<file path="src/rtl/rf_cmd_pkg.sv">
// rf_cmd_pkg: shared types and default parameters for the RF command master.
//   rsp_err_e : response error code placed on rsp_err
//   state_e   : access sequencer states
//   rf_cmd_t  : one buffered command {write, addr, wdata}
package rf_cmd_pkg;

    localparam int RF_ADDR_W      = 4;
    localparam int RF_DATA_W      = 64;
    localparam int RF_CMD_DEPTH   = 4;
    localparam int RF_TIMEOUT_CYC = 64;

    typedef enum logic [1:0] {
        ERR_OK    = 2'b00,
        ERR_INVAL = 2'b01,
        ERR_TMO   = 2'b10
    } rsp_err_e;

    typedef enum logic [1:0] {
        IDLE,
        ISSUE,
        WAIT,
        RESP
    } state_e;

    typedef struct packed {
        logic                 write;
        logic [RF_ADDR_W-1:0] addr;
        logic [RF_DATA_W-1:0] wdata;
    } rf_cmd_t;

endpackage

</file>
<file path="src/rtl/rf_cmd_master_if.sv">
// rf_cmd_master_if: command stream, response stream and RF request/reply bus.
//   cmd_*  : valid/ready command stream (host -> master)
//   rsp_*  : valid/ready response stream (master -> host)
//   rf_*   : register-file request (master -> controller) and reply
// Modports: master = the rf_cmd_master side, slave = host + RF side.
interface rf_cmd_master_if
    import rf_cmd_pkg::*;
#(
    parameter int ADDR_W = RF_ADDR_W,
    parameter int DATA_W = RF_DATA_W
);
    logic              cmd_valid;
    logic              cmd_ready;
    logic              cmd_write;
    logic [ADDR_W-1:0] cmd_addr;
    logic [DATA_W-1:0] cmd_wdata;

    logic              rsp_valid;
    logic              rsp_ready;
    logic [DATA_W-1:0] rsp_rdata;
    logic [1:0]        rsp_err;

    logic [DATA_W-1:0] rf_write_data;
    logic [DATA_W-1:0] rf_read_data;
    logic [ADDR_W-1:0] rf_address;
    logic              rf_read_en;
    logic              rf_write_en;
    logic              rf_invalid_address;
    logic              rf_access_complete;

    modport master (
        input  cmd_valid, cmd_write, cmd_addr, cmd_wdata,
        output cmd_ready,
        output rsp_valid, rsp_rdata, rsp_err,
        input  rsp_ready,
        output rf_write_data, rf_address, rf_read_en, rf_write_en,
        input  rf_read_data, rf_invalid_address, rf_access_complete
    );

    modport slave (
        output cmd_valid, cmd_write, cmd_addr, cmd_wdata,
        input  cmd_ready,
        input  rsp_valid, rsp_rdata, rsp_err,
        output rsp_ready,
        input  rf_write_data, rf_address, rf_read_en, rf_write_en,
        output rf_read_data, rf_invalid_address, rf_access_complete
    );

endinterface

</file>
<file path="src/rtl/rf_cmd_fifo.sv">
// rf_cmd_fifo: synchronous FIFO of rf_cmd_t commands.
// Ports:
//   clk, rst    : clock, synchronous active-high reset (empties the FIFO)
//   push, din   : write din when not full
//   pop, dout   : dout is the head entry; pop advances when not empty
//   full, empty : occupancy flags, derived from registered pointers only
module rf_cmd_fifo
    import rf_cmd_pkg::*;
#(
    parameter int DEPTH = RF_CMD_DEPTH
)(
    input  logic    clk,
    input  logic    rst,
    input  logic    push,
    input  rf_cmd_t din,
    input  logic    pop,
    output rf_cmd_t dout,
    output logic    full,
    output logic    empty
);
    localparam int PW = $clog2(DEPTH);

    rf_cmd_t       mem [DEPTH];
    logic [PW:0]   wr_ptr;
    logic [PW:0]   rd_ptr;

    // Extra pointer MSB distinguishes full from empty when the indices match.
    assign empty = (wr_ptr == rd_ptr);
    assign full  = (wr_ptr[PW] != rd_ptr[PW]) && (wr_ptr[PW-1:0] == rd_ptr[PW-1:0]);
    assign dout  = mem[rd_ptr[PW-1:0]];

    always_ff @(posedge clk) begin
        if (push && !full) begin
            mem[wr_ptr[PW-1:0]] <= din;
        end
    end

    always_ff @(posedge clk) begin
        if (rst) begin
            wr_ptr <= '0;
            rd_ptr <= '0;
        end else begin
            if (push && !full) begin
                wr_ptr <= wr_ptr + 1'b1;
            end
            if (pop && !empty) begin
                rd_ptr <= rd_ptr + 1'b1;
            end
        end
    end

endmodule

</file>
<file path="src/rtl/rf_cmd_master.sv">
// rf_cmd_master: buffers RF commands and runs one register-file access at a
// time, returning {rdata, err} responses in command order.
// Ports:
//   clk_hmc  : clock (rising edge)
//   res_hmc  : synchronous active-high reset; abandons any access in flight
//   bus      : rf_cmd_master_if.master (cmd stream, rsp stream, rf_* bus)
//   busy     : commands buffered or an access/response outstanding
//   stat_ok, stat_inval, stat_tmo : saturating 16-bit response counters,
//              present only when RF_CMD_MASTER_STATS_EN is defined
//
// state | meaning
// IDLE  | no access; pops the FIFO head when one is buffered
// ISSUE | one-cycle read/write enable, timeout counter cleared
// WAIT  | address/data held, waiting for invalid/complete/timeout
// RESP  | response presented until rsp_ready
module rf_cmd_master
    import rf_cmd_pkg::*;
#(
    parameter int ADDR_W      = RF_ADDR_W,
    parameter int DATA_W      = RF_DATA_W,
    parameter int CMD_DEPTH   = RF_CMD_DEPTH,
    parameter int TIMEOUT_CYC = RF_TIMEOUT_CYC
)(
    input  logic            clk_hmc,
    input  logic            res_hmc,
    rf_cmd_master_if.master bus,
    output logic            busy
`ifdef RF_CMD_MASTER_STATS_EN
    ,
    output logic [15:0]     stat_ok,
    output logic [15:0]     stat_inval,
    output logic [15:0]     stat_tmo
`endif
);
    localparam int             TW       = $clog2(TIMEOUT_CYC);
    localparam logic [TW-1:0]  TMO_LAST = TW'(TIMEOUT_CYC - 1);

    rf_cmd_t           fifo_din;
    rf_cmd_t           fifo_dout;
    logic              fifo_push;
    logic              fifo_pop;
    logic              fifo_full;
    logic              fifo_empty;

    state_e            state_q;
    state_e            state_d;
    logic              acc_write;
    logic [ADDR_W-1:0] acc_addr;
    logic [DATA_W-1:0] acc_wdata;
    logic [TW-1:0]     tmo_cnt;
    logic              cnt_clr;
    logic              cnt_inc;
    logic              rsp_load;
    logic [DATA_W-1:0] rdata_d;
    rsp_err_e          err_d;
    logic [DATA_W-1:0] rsp_rdata_q;
    rsp_err_e          rsp_err_q;

    assign fifo_din  = '{write: bus.cmd_write, addr: bus.cmd_addr, wdata: bus.cmd_wdata};
    assign fifo_push = bus.cmd_valid & ~fifo_full;
    assign bus.cmd_ready = ~fifo_full;

    rf_cmd_fifo #(.DEPTH(CMD_DEPTH)) u_fifo (
        .clk   (clk_hmc),
        .rst   (res_hmc),
        .push  (fifo_push),
        .din   (fifo_din),
        .pop   (fifo_pop),
        .dout  (fifo_dout),
        .full  (fifo_full),
        .empty (fifo_empty)
    );

    always_comb begin
        state_d  = state_q;
        fifo_pop = 1'b0;
        cnt_clr  = 1'b0;
        cnt_inc  = 1'b0;
        rsp_load = 1'b0;
        rdata_d  = '0;
        err_d    = ERR_OK;
        unique case (state_q)
            IDLE: begin
                if (!fifo_empty) begin
                    fifo_pop = 1'b1;
                    state_d  = ISSUE;
                end
            end
            ISSUE: begin
                cnt_clr = 1'b1;
                state_d = WAIT;
            end
            WAIT: begin
                // Invalid beats complete; complete beats an expiring counter.
                if (bus.rf_invalid_address) begin
                    rsp_load = 1'b1;
                    err_d    = ERR_INVAL;
                    state_d  = RESP;
                end else if (bus.rf_access_complete) begin
                    rsp_load = 1'b1;
                    err_d    = ERR_OK;
                    rdata_d  = acc_write ? '0 : bus.rf_read_data;
                    state_d  = RESP;
                end else if (tmo_cnt == TMO_LAST) begin
                    rsp_load = 1'b1;
                    err_d    = ERR_TMO;
                    state_d  = RESP;
                end else begin
                    cnt_inc = 1'b1;
                end
            end
            RESP: begin
                if (bus.rsp_ready) begin
                    if (!fifo_empty) begin
                        fifo_pop = 1'b1;
                        state_d  = ISSUE;
                    end else begin
                        state_d  = IDLE;
                    end
                end
            end
            default: state_d = IDLE;
        endcase
    end

    always_ff @(posedge clk_hmc) begin
        if (res_hmc) begin
            state_q     <= IDLE;
            acc_write   <= 1'b0;
            acc_addr    <= '0;
            acc_wdata   <= '0;
            tmo_cnt     <= '0;
            rsp_rdata_q <= '0;
            rsp_err_q   <= ERR_OK;
        end else begin
            state_q <= state_d;
            if (fifo_pop) begin
                acc_write <= fifo_dout.write;
                acc_addr  <= fifo_dout.addr;
                acc_wdata <= fifo_dout.wdata;
            end
            if (cnt_clr) begin
                tmo_cnt <= '0;
            end else if (cnt_inc) begin
                tmo_cnt <= tmo_cnt + 1'b1;
            end
            if (rsp_load) begin
                rsp_rdata_q <= rdata_d;
                rsp_err_q   <= err_d;
            end
        end
    end

    assign bus.rf_address    = acc_addr;
    assign bus.rf_write_data = acc_wdata;
    assign bus.rf_read_en    = (state_q == ISSUE) & ~acc_write;
    assign bus.rf_write_en   = (state_q == ISSUE) &  acc_write;
    assign bus.rsp_valid     = (state_q == RESP);
    assign bus.rsp_rdata     = rsp_rdata_q;
    assign bus.rsp_err       = rsp_err_q;
    assign busy              = ~fifo_empty | (state_q != IDLE);

`ifdef RF_CMD_MASTER_STATS_EN
    logic rsp_hs;
    assign rsp_hs = (state_q == RESP) & bus.rsp_ready;

    always_ff @(posedge clk_hmc) begin
        if (res_hmc) begin
            stat_ok    <= '0;
            stat_inval <= '0;
            stat_tmo   <= '0;
        end else if (rsp_hs) begin
            if (rsp_err_q == ERR_OK && stat_ok != 16'hFFFF) begin
                stat_ok <= stat_ok + 16'd1;
            end
            if (rsp_err_q == ERR_INVAL && stat_inval != 16'hFFFF) begin
                stat_inval <= stat_inval + 16'd1;
            end
            if (rsp_err_q == ERR_TMO && stat_tmo != 16'hFFFF) begin
                stat_tmo <= stat_tmo + 16'd1;
            end
        end
    end
`endif

endmodule

</file>
<file path="src/flat_wrapper.sv">
// flat-port wrapper written by rule: the top's interface ports become plain ports
module rf_cmd_master_flat import rf_cmd_pkg::*;
#(
    parameter int ADDR_W      = RF_ADDR_W,
    parameter int DATA_W      = RF_DATA_W,
    parameter int CMD_DEPTH   = RF_CMD_DEPTH,
    parameter int TIMEOUT_CYC = RF_TIMEOUT_CYC
)
  (clk_hmc, res_hmc, busy, bus_cmd_valid, bus_cmd_write, bus_cmd_addr, bus_cmd_wdata, bus_cmd_ready, bus_rsp_valid, bus_rsp_rdata, bus_rsp_err, bus_rsp_ready, bus_rf_write_data, bus_rf_address, bus_rf_read_en, bus_rf_write_en, bus_rf_read_data, bus_rf_invalid_address, bus_rf_access_complete);
  rf_cmd_master_if #(.ADDR_W(ADDR_W), .DATA_W(DATA_W)) bus_i ();
  input  logic clk_hmc;
  input  logic res_hmc;
  output logic busy;
  input wire logic [$bits(bus_i.cmd_valid)-1:0] bus_cmd_valid;
  input wire logic [$bits(bus_i.cmd_write)-1:0] bus_cmd_write;
  input wire logic [$bits(bus_i.cmd_addr)-1:0] bus_cmd_addr;
  input wire logic [$bits(bus_i.cmd_wdata)-1:0] bus_cmd_wdata;
  output wire logic [$bits(bus_i.cmd_ready)-1:0] bus_cmd_ready;
  output wire logic [$bits(bus_i.rsp_valid)-1:0] bus_rsp_valid;
  output wire logic [$bits(bus_i.rsp_rdata)-1:0] bus_rsp_rdata;
  output wire logic [$bits(bus_i.rsp_err)-1:0] bus_rsp_err;
  input wire logic [$bits(bus_i.rsp_ready)-1:0] bus_rsp_ready;
  output wire logic [$bits(bus_i.rf_write_data)-1:0] bus_rf_write_data;
  output wire logic [$bits(bus_i.rf_address)-1:0] bus_rf_address;
  output wire logic [$bits(bus_i.rf_read_en)-1:0] bus_rf_read_en;
  output wire logic [$bits(bus_i.rf_write_en)-1:0] bus_rf_write_en;
  input wire logic [$bits(bus_i.rf_read_data)-1:0] bus_rf_read_data;
  input wire logic [$bits(bus_i.rf_invalid_address)-1:0] bus_rf_invalid_address;
  input wire logic [$bits(bus_i.rf_access_complete)-1:0] bus_rf_access_complete;
  assign bus_i.cmd_valid = bus_cmd_valid;
  assign bus_i.cmd_write = bus_cmd_write;
  assign bus_i.cmd_addr = bus_cmd_addr;
  assign bus_i.cmd_wdata = bus_cmd_wdata;
  assign bus_cmd_ready = bus_i.cmd_ready;
  assign bus_rsp_valid = bus_i.rsp_valid;
  assign bus_rsp_rdata = bus_i.rsp_rdata;
  assign bus_rsp_err = bus_i.rsp_err;
  assign bus_i.rsp_ready = bus_rsp_ready;
  assign bus_rf_write_data = bus_i.rf_write_data;
  assign bus_rf_address = bus_i.rf_address;
  assign bus_rf_read_en = bus_i.rf_read_en;
  assign bus_rf_write_en = bus_i.rf_write_en;
  assign bus_i.rf_read_data = bus_rf_read_data;
  assign bus_i.rf_invalid_address = bus_rf_invalid_address;
  assign bus_i.rf_access_complete = bus_rf_access_complete;
  rf_cmd_master #(.ADDR_W(ADDR_W), .DATA_W(DATA_W), .CMD_DEPTH(CMD_DEPTH), .TIMEOUT_CYC(TIMEOUT_CYC)) u_core (.clk_hmc(clk_hmc), .res_hmc(res_hmc), .bus(bus_i), .busy(busy));
endmodule
</file>
<file path="config.mk">
export PLATFORM = ihp-sg13g2
export DESIGN_NAME = rf_cmd_master_flat
export DESIGN_NICKNAME = d
export VERILOG_FILES = /design/src/rtl/rf_cmd_pkg.sv /design/src/rtl/rf_cmd_master_if.sv /design/src/rtl/rf_cmd_fifo.sv /design/src/rtl/rf_cmd_master.sv /design/src/flat_wrapper.sv
export SDC_FILE = /design/constraint.sdc
export NUM_CORES = 1
export LEC_CHECK = 0
export ABC_CLOCK_PERIOD_IN_PS = 1400
export BUFFER_PORTS_ARGS = -buffer_cell sg13g2_buf_2
export CAP_MARGIN = 30
export CORE_ASPECT_RATIO = 0.5
export CORE_UTILIZATION = 45
export CTS_BUF_LIST = sg13g2_buf_8
export DETAILED_ROUTE_END_ITERATION = 6
export HOLD_SLACK_MARGIN = 0.06
export PLACE_DENSITY_LB_ADDON = 0.1
export SLEW_MARGIN = 20
export SYNTH_ARGS = -nofsm -noshare
export SYNTH_HDL_FRONTEND = slang
export SYNTH_SLANG_ARGS = --single-unit
</file>
<file path="constraint.sdc">
create_clock -name clk_hmc -period 1.4 [get_ports clk_hmc]
set_input_delay 0.14 -clock clk_hmc [delete_from_list [all_inputs] [get_ports clk_hmc]]
set_output_delay 0.14 -clock clk_hmc [all_outputs]
set_load 0.005 [all_outputs]
</file>
==> summary.md, run 1 <==
### Outcome
- completed — result of the run

### Pwr
- 846 nW/µm² — Cell Pwr Density
- 21.0% — Logic pwr share
- 29300 µW — Int Power
- 7330 µW — net switching component of the power
- 17.5% — clock network fraction of design power
- 20.0% — net switching fraction of the power
- 12.5 mV — highest ir drop seen on vdd
- 61.5% — relative contribution of sequential cells to total power
- 2.14 µW — LEAKAGE
- 36700 µW — power after layout

### Die
- 0 — count of inserted tapcells
- 227 µm — height of the die
- 45.8% — initial core utilization
- 95300 µm² — Die ar.
- 419 µm — die width
- 50 — row count
- 72600 µm² — core region area
- 278 — top-level I/O count

### GRT
- 8.40% — GRT Overall Usage
- 9 — maximum number of pins on one net before global-route repair
- 95000 µm — first-pass GRT wire length
- 0 — initial antenna violation count
- 13213 — vias in the first global route
- 0 — remaining global-route overflow

### Detailed routing
- 33600 µm — Metal2 layer wirelength in the final routing
- 11923 — total vias in the final route
- 4 — number of iterations in the first detailed-routing pass
- 62600 µm — drt total wl
- 5.25 — routed vias/inst
- 505 µm — Metal4 wirelength from detailed routing
- 27.6 µm — average routed wire per standard cell
- 28500 µm — DR WL Metal3
- 0 — antenna-violating nets left
- 493 — number of design-rule violations left by the first detailed-router iteration
- 0 — post-detailed-route DRC marker count

### Cells and area
- 30.4% — Area growth, synth to finish
- 0 — Antenna diodes
- 11200 µm² — total area of multi-input combinational cells
- 2269 — Non-Filler Instances
- 19.2% — share of layout cells above drive strength 1
- 2406 — nets
- 20800 µm² — Register Area
- 59.7% — fraction of the core area covered by cells at the end of the flow
- 3566 — Fill cells

### Place
- 22.5 ps — Placement Setup Slack
- 0.556 — weighted congestion reported at the end of routability-driven placement
- 47200 µm — half-perimeter wire length of the detailed placement result
- 277 — count of port buffers added during placement
- 2064 — Placed Cells incl. Taps

### STA
- 286 ps — measured slew at the worst slew-check pin
- 0 — final setup vio count
- 0 — count of endpoints failing hold in the final timing report
- 95.7% — final period utilization
- 0 — number of pins with negative max-slew slack in the final report
- 198 ps — final-layout worst hold slack
- 0.746 GHz — top achievable clock speed
- 7.66 ps — Post-Route Skew
- 88.6% — worst slew slack as a fraction of its limit
- true — setup repair after global routing missed its margin
- 1340 ps — min cycle time layout
- 0 — pins over their fanout limit
- 59.8 ps — worst setup margin

### Worst setup path
- register — kind of end point of the critical path
- register to register — Worst Path Class, Setup
- 8 — crit-path max FO
- 1530 ps — arrival time reported for the critical path endpoint
- register — Startpoint Class
- 1590 ps — data required time at the worst endpoint

### Synthesis
- 28 — Synth cell types
- sg13g2_dfrbpq_1, sg13g2_mux2_1, sg13g2_mux4_1 — leading post-synthesis cells by cell area
- sg13g2_dfrbpq_1 — Main synth FF type
- 33200 µm² — Cell Area, Synth
- 62.6% — share of the synthesized area in the top cell type
- 1289 — number of instances in the synthesized netlist
- 25.8 µm² — Avg Cell Area, Syn
- 1 — Yosys warning count
- 62.6% — sequential share of the synthesized area
- 425 — flop and latch count out of synthesis
- sg13g2_dfrbpq_1 — dominant cell type by area after synthesis

### Clock tree
- sg13g2_buf_8 — CTS Root Cell
- 3 — H-Tree Level Count
- 3 — CTS Buffer Depth
- 30 ps — Clk pin slew, worst setup/hold paths
- built — TritonCTS clock tree
- 63 — total clock buffers created by CTS
- 425 — Clock Sinks
- 310 ps — later-pin clock latency in the skew report

### Min path
- input pin to register — worst min-delay path category

### Flow run
- 0 — Max-cap violations

cell type report:
type                       count  share of cell area (%)
clock buffer                  65                    3.54
multi-input combinational    759                    25.8
inverter                       5                  0.0628
tie                          425                    7.12
timing repair buffer         588                    15.4
clock inverter                 2                  0.0544
sequential                   425                    48.0
cell families after synthesis:
kind of cell              count (synthesis)  synth area share (%)
other                                     1                0.0218
DFF                                     425                  62.6
muxes                                   346                  23.0
xor gates and xnor gates                  9                 0.393
and+or+nand+nor                         260                  5.94
AOI/OAI and AO/OA                       144                  4.29
buffers and inverters                   104                  3.68
flip-flops by register name, indices dropped and copies added, names as in the netlist:
name and flops:
u_core.tmo_cnt 6, u_core.acc_write 1, u_core.u_fifo.mem 276, u_core.u_fifo.wr_ptr 3, u_core.bus.rf_address 4, u_core.bus.rsp_err 2, u_core.state_q 2, u_core.bus.rf_write_data 64
u_core.u_fifo.rd_ptr 3, u_core.bus.rsp_rdata 64
power groups by stage:
stage | Combinational [µW] | Clock [µW] | Sequential [µW]
2_1_floorplan | 5080 | 0 | 22300
3_3_place_gp | 7430 | 0 | 22700
3_5_place_dp | 7500 | 0 | 22800
4_1_cts | 7780 | 6560 | 22600
5_1_grt | 8440 | 6980 | 22800
6_report | 7700 | 6430 | 22500
critical path, cell delays in order (launching register included):
cell and delay, ps:
sg13g2_dfrbpq_1 200, sg13g2_xnor2_1 110, sg13g2_nand3b_1 120, sg13g2_buf_1 100
sg13g2_and4_2 260, sg13g2_buf_8 120, sg13g2_buf_4 140, sg13g2_mux2_1 180
cells in the mapped netlist, drive strengths merged (2+ instances only):
cell,count
a21oi,76
a22oi,65
and2,3
and3,2
buf,99
dfrbpq,425
inv,5
mux2,277
mux4,69
nand2,148
nand2b,8
nand3,2
nand3b,4
nor2,81
nor2b,3
nor3,2
nor4,3
o21ai,2
or2,3
xnor2,6
xor2,3
per-stage QoR:
stage / setup TNS (ps) / cell area [µm²]
after floorplan: 0 / 36300
after global placement: 0 / 39400
after detailed placement: 0 / 39400
after CTS: -4.53 / 43200
after global routing: -10.2 / 43300
final: 0 / 43300
routing by layer:
metal	vias to the layer above	part of all wire (%)	track usage, %
Metal4	4	0.81	0
Metal3	76	46	14.2
Metal2	5279	54	20.0
Metal1	6564	-	-
Metal5	-	0.013	0
cell usage in the layout, fill, tap and decap left out, drive strengths merged, types with 2 or more instances in the layout:
master,n
a21oi,76
a22oi,65
and2,3
and3,2
buf,516
dfrbpq,425
dlygate4sd3,137
inv,7
mux2,277
mux4,69
nand2,148
nand2b,8
nand3,2
nand3b,4
nor2,81
nor2b,3
nor3,2
nor4,3
o21ai,2
or2,3
tiehi,425
xnor2,6
xor2,3
path summary, 6_finish.rpt:
kind | startpoint | end | cells past startpoint | slack, ps
max | u_core.u_fifo.wr_ptr[2] | u_core.u_fifo.mem[3][0] | 7 | 60
min | bus_rf_access_complete | u_core.tmo_cnt[2] | 5 | 200
max reg2reg | u_core.u_fifo.wr_ptr[2] | u_core.u_fifo.mem[3][0] | 7 | 60
min reg2reg | u_core.bus.rf_write_data[29] | u_core.bus.rf_write_data[29] | 2 | 290
timing repair:
action / in CTS / in global routing
setup endpoints to repair: 3 / 209
hold endpoints to repair: 344 / 4
pin swaps: 0 / 1
hold buffers: 136 / 1
setup buffers: 0 / 1
resized for setup: 1 / 27
Power figures use the tool's default switching activity.
==> run 2: changes to the inputs <==
--- a/config.mk
+++ b/config.mk
@@ -5,12 +5,14 @@
 export SDC_FILE = /design/constraint.sdc
 export NUM_CORES = 1
 export LEC_CHECK = 0
-export ABC_CLOCK_PERIOD_IN_PS = 1400
+export ABC_CLOCK_PERIOD_IN_PS = 1600
 export BUFFER_PORTS_ARGS = -buffer_cell sg13g2_buf_2
 export CAP_MARGIN = 30
 export CORE_ASPECT_RATIO = 0.5
+export CORE_MARGIN = 20
 export CORE_UTILIZATION = 45
 export CTS_BUF_LIST = sg13g2_buf_8
+export CTS_CLUSTER_DIAMETER = 150
 export DETAILED_ROUTE_END_ITERATION = 6
 export HOLD_SLACK_MARGIN = 0.06
 export PLACE_DENSITY_LB_ADDON = 0.1
==> constraint.sdc (replaced) <==
create_clock -name clk_hmc -period 1.6 [get_ports clk_hmc]
set_input_delay 0.16 -clock clk_hmc [delete_from_list [all_inputs] [get_ports clk_hmc]]
set_output_delay 0.16 -clock clk_hmc [all_outputs]
set_load 0.005 [all_outputs]
==> summary.md, run 2 (same netlist as run 1, synthesis figures left out) <==
### GRT
- 8.13% — GRT Overall Usage, was 8.40%
- 0 — remaining global-route overflow, unchanged
- 13363 — vias in the first global route, was 13213
- 9 — maximum number of pins on one net before global-route repair, unchanged
- 0 — initial antenna violation count, unchanged
- 95900 µm — first-pass GRT wire length, was 95000 µm

### Die
- 0 — count of inserted tapcells, unchanged
- 50 — row count, unchanged
- 424 µm — die width, was 419 µm
- 232 µm — height of the die, was 227 µm
- 45.8% — initial core utilization, unchanged
- 98500 µm² — Die ar., was 95300 µm²
- 72600 µm² — core region area, unchanged
- 278 — top-level I/O count, unchanged

### Clock tree
- 3 — H-Tree Level Count, unchanged
- 425 — Clock Sinks, unchanged
- 63 — total clock buffers created by CTS, unchanged
- 320 ps — later-pin clock latency in the skew report, was 310 ps
- 135 — Post-CTS Hold Buffers, was 136
- 0 — post-CTS setup buffer count, unchanged
- 30 ps — Clk pin slew, worst setup/hold paths, about the same
- 0 — number of instances resized during post-cts repair, was 1
- 3 — CTS Buffer Depth, unchanged
- sg13g2_buf_8 — CTS Root Cell, unchanged
- built — TritonCTS clock tree, unchanged

### Detailed routing
- 0 — antenna-violating nets left, unchanged
- 28400 µm — DR WL Metal3, was 28500 µm
- 27.9 µm — average routed wire per standard cell, was 27.6 µm
- 667 µm — Metal4 wirelength from detailed routing, was 505 µm
- 5.30 — routed vias/inst, was 5.25
- 4 — number of iterations in the first detailed-routing pass, unchanged
- 0 — post-detailed-route DRC marker count, unchanged
- 33900 µm — Metal2 layer wirelength in the final routing, was 33600 µm
- 11962 — total vias in the final route, was 11923
- 513 — number of design-rule violations left by the first detailed-router iteration, was 493
- 63000 µm — drt total wl, was 62600 µm

### STA
- 0 — pins over their fanout limit, unchanged
- 417 ps — measured slew at the worst slew-check pin, was 286 ps
- 0 — number of pins with negative max-slew slack in the final report, unchanged
- 85.1 ps — final-layout worst hold slack, was 198 ps
- 0.699 GHz — top achievable clock speed, was 0.746 GHz
- 89.4% — final period utilization, was 95.7%
- 83.4% — worst slew slack as a fraction of its limit, was 88.6%
- 0 — count of endpoints failing hold in the final timing report, unchanged
- 0 ps — setup TNS, unchanged
- 9.19 ps — Post-Route Skew, was 7.66 ps
- false — setup repair after global routing missed its margin, was true
- 0 — final setup vio count, unchanged
- 1430 ps — min cycle time layout, was 1340 ps

### Cells and area
- 18.0% — share of layout cells above drive strength 1, was 19.2%
- 43000 µm² — final instance area, was 43300 µm²
- 29.4% — Area growth, synth to finish, was 30.4%
- sg13g2_dfrbpq_1, sg13g2_tiehi, sg13g2_buf_2 — leading cell types in the layout, fill and taps excluded, was sg13g2_tiehi, sg13g2_dfrbpq_1, sg13g2_buf_2
- 20800 µm² — Register Area, about the same
- 11200 µm² — total area of multi-input combinational cells, about the same
- 276 — flip-flop count of the largest register, all copies and words added, unchanged
- 3572 — Fill cells, was 3566
- 0 — Antenna diodes, unchanged
- 2393 — nets, was 2406

### Worst setup path
- register to register — Worst Path Class, Setup, unchanged
- 1790 ps — data required time at the worst endpoint, was 1590 ps
- register — Startpoint Class, unchanged
- buffers and inverters — dominant delay contributor by cell family on the critical path, was simple AND/OR/NAND/NOR gates
- 8 — crit-path max FO, unchanged
- buf_2 > buf_4 > buf_1 > mux4_1 > nand2_1 > a21oi_1 — critical-path cell list, was xnor2_1 > nand3b_1 > buf_1 > and4_2 > buf_8 > buf_4 > mux2_1
- register — kind of end point of the critical path, unchanged
- 170 ps — Reg2Reg Setup Slack, was 60 ps
- 3 — buffers plus inverters on the worst setup path, unchanged
- 350 ps — slowest stage delay, CP, was 260 ps
- 1620 ps — arrival time reported for the critical path endpoint, was 1530 ps
- sg13g2_buf_1 — cell with the biggest individual delay on the critical path, was sg13g2_and4_2

### Place
- 0.471 — weighted congestion reported at the end of routability-driven placement, was 0.556
- 39200 µm² — area of placed instances, was 39400 µm²
- 277 — count of port buffers added during placement, unchanged
- 46700 µm — half-perimeter wire length of the detailed placement result, was 47200 µm

### Pwr
- 17.6% — clock network fraction of design power, was 17.5%
- 20.1% — net switching fraction of the power, was 20.0%
- 25500 µW — Int Power, was 29300 µW
- 20.6% — Logic pwr share, was 21.0%
- 743 nW/µm² — Cell Pwr Density, was 846 nW/µm²
- 61.8% — relative contribution of sequential cells to total power, was 61.5%
- 6410 µW — net switching component of the power, was 7330 µW
- 2.15 µW — LEAKAGE, was 2.14 µW
- 19.7 mV — highest ir drop seen on vdd, was 12.5 mV

### Flow run
- 0 — Max-cap violations, unchanged

### Min path
- input pin to register — worst min-delay path category, unchanged

### Outcome
- completed — result of the run, unchanged

-- run 2: changes by cell type in the layout (fill, tap and decap cells not counted) --
cell and delta:
sg13g2_and3_1 +1, sg13g2_and3_2 -1, sg13g2_and4_1 +1, sg13g2_and4_2 -1
sg13g2_buf_1 +15, sg13g2_buf_2 -7, sg13g2_buf_4 -11, sg13g2_buf_8 -8
sg13g2_dfrbpq_1 +2, sg13g2_dfrbpq_2 -2, sg13g2_dlygate4sd3_1 -2, sg13g2_nand2b_1 +1
sg13g2_nand2b_2 -1
-- run 2: metal layers --
layer	share of wire, %	track usage (%)	up-vias
Metal3	45	13.6	82
Metal2	54	19.4	5336
Metal1	-	-	6544
Metal4	1.1	0.0381	0
Metal5	0	0	-
-- run 2: power by group through the flow --
| stage | clock (µW) | sequential [µW] | combinational [µW] |
|---|---|---|---|
| floorplan | 0 | 19500 | 4440 |
| global placement | 0 | 19900 | 6410 |
| detailed placement | 0 | 19900 | 6460 |
| CTS | 5750 | 19800 | 6700 |
| global route | 6120 | 20000 | 7260 |
| finish | 5630 | 19700 | 6580 |
-- run 2: cell type report --
type,instances,area share (%)
clock inverters,2,0.0549
tie cells,425,7.17
inverters,5,0.0633
repair buffers,575,14.7
clock buffers,65,3.57
flip-flops and latches,425,48.4
multi-input cells,759,26.0
-- run 2: worst reg2reg max path: cells and delay by family (launching register included) --
family | cells | stage delay [ps]
compound gates | 1 | 50
flops | 1 | 200
simple gates | 1 | 50
buf+inv | 3 | 670
mux | 1 | 340
-- run 2: path summary, 6_finish.rpt --
path | startpoint | endpoint | cells past startpoint
worst max-delay path | u_core.u_fifo.rd_ptr[0] | u_core.acc_write | 6
worst min-delay path | res_hmc | u_core.bus.rf_write_data[61] | 2
worst max register to register | u_core.u_fifo.rd_ptr[0] | u_core.acc_write | 6
worst min register to register | u_core.bus.rf_write_data[25] | u_core.bus.rf_write_data[25] | 2
-- run 2: through the flow --
step	util [%]	total power (µW)	setup WS [ps]	std cells
after floorplan	-	24000	405	1713
after global placement	54.1	26300	190	2054
after detailed placement	54.1	26400	145	2054
after CTS	59.2	32200	145	2256
after global routing	59.2	33400	10.7	2256
final	59.2	31900	170	2256
==> run 3: changes to the inputs <==
--- a/config.mk
+++ b/config.mk
@@ -14,8 +14,10 @@
 export CTS_BUF_LIST = sg13g2_buf_8
 export CTS_CLUSTER_DIAMETER = 150
 export DETAILED_ROUTE_END_ITERATION = 6
+export GPL_ROUTABILITY_DRIVEN = 1
 export HOLD_SLACK_MARGIN = 0.06
 export PLACE_DENSITY_LB_ADDON = 0.1
+export RECOVER_POWER = 100
 export SLEW_MARGIN = 20
 export SYNTH_ARGS = -nofsm -noshare
 export SYNTH_HDL_FRONTEND = slang
==> summary.md, run 3 (same netlist as run 1, synthesis figures left out) <==
### Pwr
- 25300 µW — Int Power, was 25500 µW
- 17.7% — clock network fraction of design power, was 17.6%
- 743 nW/µm² — Cell Pwr Density, about the same
- 6370 µW — net switching component of the power, was 6410 µW
- 20.1% — net switching fraction of the power, about the same
- 20.0% — Logic pwr share, was 20.6%
- 14.0 mV — highest ir drop seen on vdd, was 19.7 mV
- 62.2% — relative contribution of sequential cells to total power, was 61.8%
- 31700 µW — power after layout, was 31900 µW
- 2.15 µW — LEAKAGE, about the same

### Die
- 45.8% — initial core utilization, unchanged
- 424 µm — die width, unchanged
- 98500 µm² — Die ar., unchanged
- 50 — row count, unchanged
- 278 — top-level I/O count, unchanged
- 72600 µm² — core region area, unchanged
- 0 — count of inserted tapcells, unchanged
- 232 µm — height of the die, unchanged

### Cells and area
- 28.3% — Area growth, synth to finish, was 29.4%
- 276 — flip-flop count of the largest register, all copies and words added, unchanged
- sg13g2_dfrbpq_1, sg13g2_tiehi, sg13g2_mux2_1 — leading cell types in the layout, fill and taps excluded, was sg13g2_dfrbpq_1, sg13g2_tiehi, sg13g2_buf_2
- 0 — Antenna diodes, unchanged
- 11.3% — share of layout cells above drive strength 1, was 18.0%
- 2393 — nets, unchanged
- 2256 — Non-Filler Instances, unchanged
- 42600 µm² — final instance area, was 43000 µm²

### Worst setup path
- 1790 ps — data required time at the worst endpoint, about the same
- u_core.u_fifo.rd_ptr[0] — launch instance of the worst register-to-register path, unchanged
- register to register — Worst Path Class, Setup, unchanged
- register — Startpoint Class, unchanged
- 1660 ps — arrival time reported for the critical path endpoint, was 1620 ps
- register — kind of end point of the critical path, unchanged
- u_core.u_fifo.rd_ptr[0] — launch point of the critical path, unchanged
- 8 — crit-path max FO, unchanged

### GRT
- 13363 — vias in the first global route, unchanged
- 0 — initial antenna violation count, unchanged
- 9 — maximum number of pins on one net before global-route repair, unchanged
- 8.13% — GRT Overall Usage, unchanged
- 0 — remaining global-route overflow, unchanged
- 95900 µm — first-pass GRT wire length, unchanged

### Detailed routing
- 4 — number of iterations in the first detailed-routing pass, unchanged
- 11901 — total vias in the final route, was 11962
- 574 — number of design-rule violations left by the first detailed-router iteration, was 513
- 0 — antenna-violating nets left, unchanged
- 27.8 µm — average routed wire per standard cell, was 27.9 µm
- 5.28 — routed vias/inst, was 5.30
- 0 — post-detailed-route DRC marker count, unchanged
- 62600 µm — drt total wl, was 63000 µm

### STA
- 0 — count of endpoints failing hold in the final timing report, unchanged
- 1470 ps — min cycle time layout, was 1430 ps
- false — setup repair after global routing missed its margin, unchanged
- 0 — pins over their fanout limit, unchanged
- 0 ps — setup TNS, unchanged
- 430 ps — measured slew at the worst slew-check pin, was 417 ps
- 82.9% — worst slew slack as a fraction of its limit, was 83.4%
- 91.6% — final period utilization, was 89.4%
- 8.35 ps — Post-Route Skew, was 9.19 ps
- 0 — final setup vio count, unchanged
- 0 — number of pins with negative max-slew slack in the final report, unchanged
- 0.682 GHz — top achievable clock speed, was 0.699 GHz

### Clock tree
- 3 — CTS Buffer Depth, unchanged
- 3 — H-Tree Level Count, unchanged
- 425 — Clock Sinks, unchanged
- 0 — post-CTS setup buffer count, unchanged
- 310 ps — later-pin clock latency in the skew report, was 320 ps
- 30 ps — Clk pin slew, worst setup/hold paths, about the same
- 135 — Post-CTS Hold Buffers, unchanged
- 0 — number of instances resized during post-cts repair, unchanged
- built — TritonCTS clock tree, unchanged
- 63 — total clock buffers created by CTS, unchanged
- sg13g2_buf_8 — CTS Root Cell, unchanged

### Min path
- input pin to register — worst min-delay path category, unchanged
- res_hmc — Hold Path Origin, unchanged

### Place
- 46700 µm — half-perimeter wire length of the detailed placement result, unchanged
- 277 — count of port buffers added during placement, unchanged
- 2054 — Placed Cells incl. Taps, unchanged
- 39200 µm² — area of placed instances, unchanged
- 0.471 — weighted congestion reported at the end of routability-driven placement, unchanged

### Outcome
- completed — result of the run, unchanged

### Flow run
- 0 — Max-cap violations, unchanged

-- run 3: cell count changes in the layout (fill, tap and decap cells not counted) --
cell,before,now
sg13g2_buf_4,14,7
sg13g2_buf_2,309,168
sg13g2_buf_1,101,252
sg13g2_buf_8,81,78
-- run 3: cell type report --
| type | instances | area [µm²] |
|---|---|---|
| clock buffer | 65 | 1530 |
| clock inverter | 2 | 23.6 |
| fill | 3664 | 29900 |
| inverter | 5 | 27.2 |
| multi-input combinational | 759 | 11200 |
| sequential | 425 | 20800 |
| tie | 425 | 3080 |
| timing repair buffer | 575 | 5970 |
-- run 3: path summary, 6_finish.rpt --
kind         cells after the start                           end  slack (ps)
min                              2  u_core.bus.rf_write_data[61]          80
max                              6              u_core.acc_write         130
max reg2reg                      6              u_core.acc_write         130
min reg2reg                      2  u_core.bus.rf_write_data[29]         290
-- run 3: power by group through the flow --
stage                     Clock (µW)  Combinational [µW]  Sequential (µW)
final                           5620                6350            19700
after global routing            6120                7050            20000
after CTS                       5750                6700            19800
after detailed placement           0                6460            19900
after global placement             0                6410            19900
after floorplan                    0                4440            19500
-- run 3: metal layers --
metal	GRT usage, %	routed length, µm
Metal2	19.4	33700
Metal5	0	1
Metal3	13.6	28100
Metal4	0.0381	748
-- run 3: worst max-delay path: stages, from the launching register on --
cell and delay (ps):
sg13g2_dfrbpq_1 200, sg13g2_buf_2 160, sg13g2_buf_2 170, sg13g2_buf_1 380
sg13g2_mux4_1 340, sg13g2_nand2_1 50, sg13g2_a21oi_1 50
-- run 3: metrics by stage --
stage                     worst slack (ps)  util (%)  hold slack [ps]
after global routing                  6.69      58.8             68.1
final                                  135      58.8             84.1
after CTS                              145      59.2             69.5
after detailed placement               145      54.1              288
after floorplan                        405         -              274
after global placement                 190      54.1              285
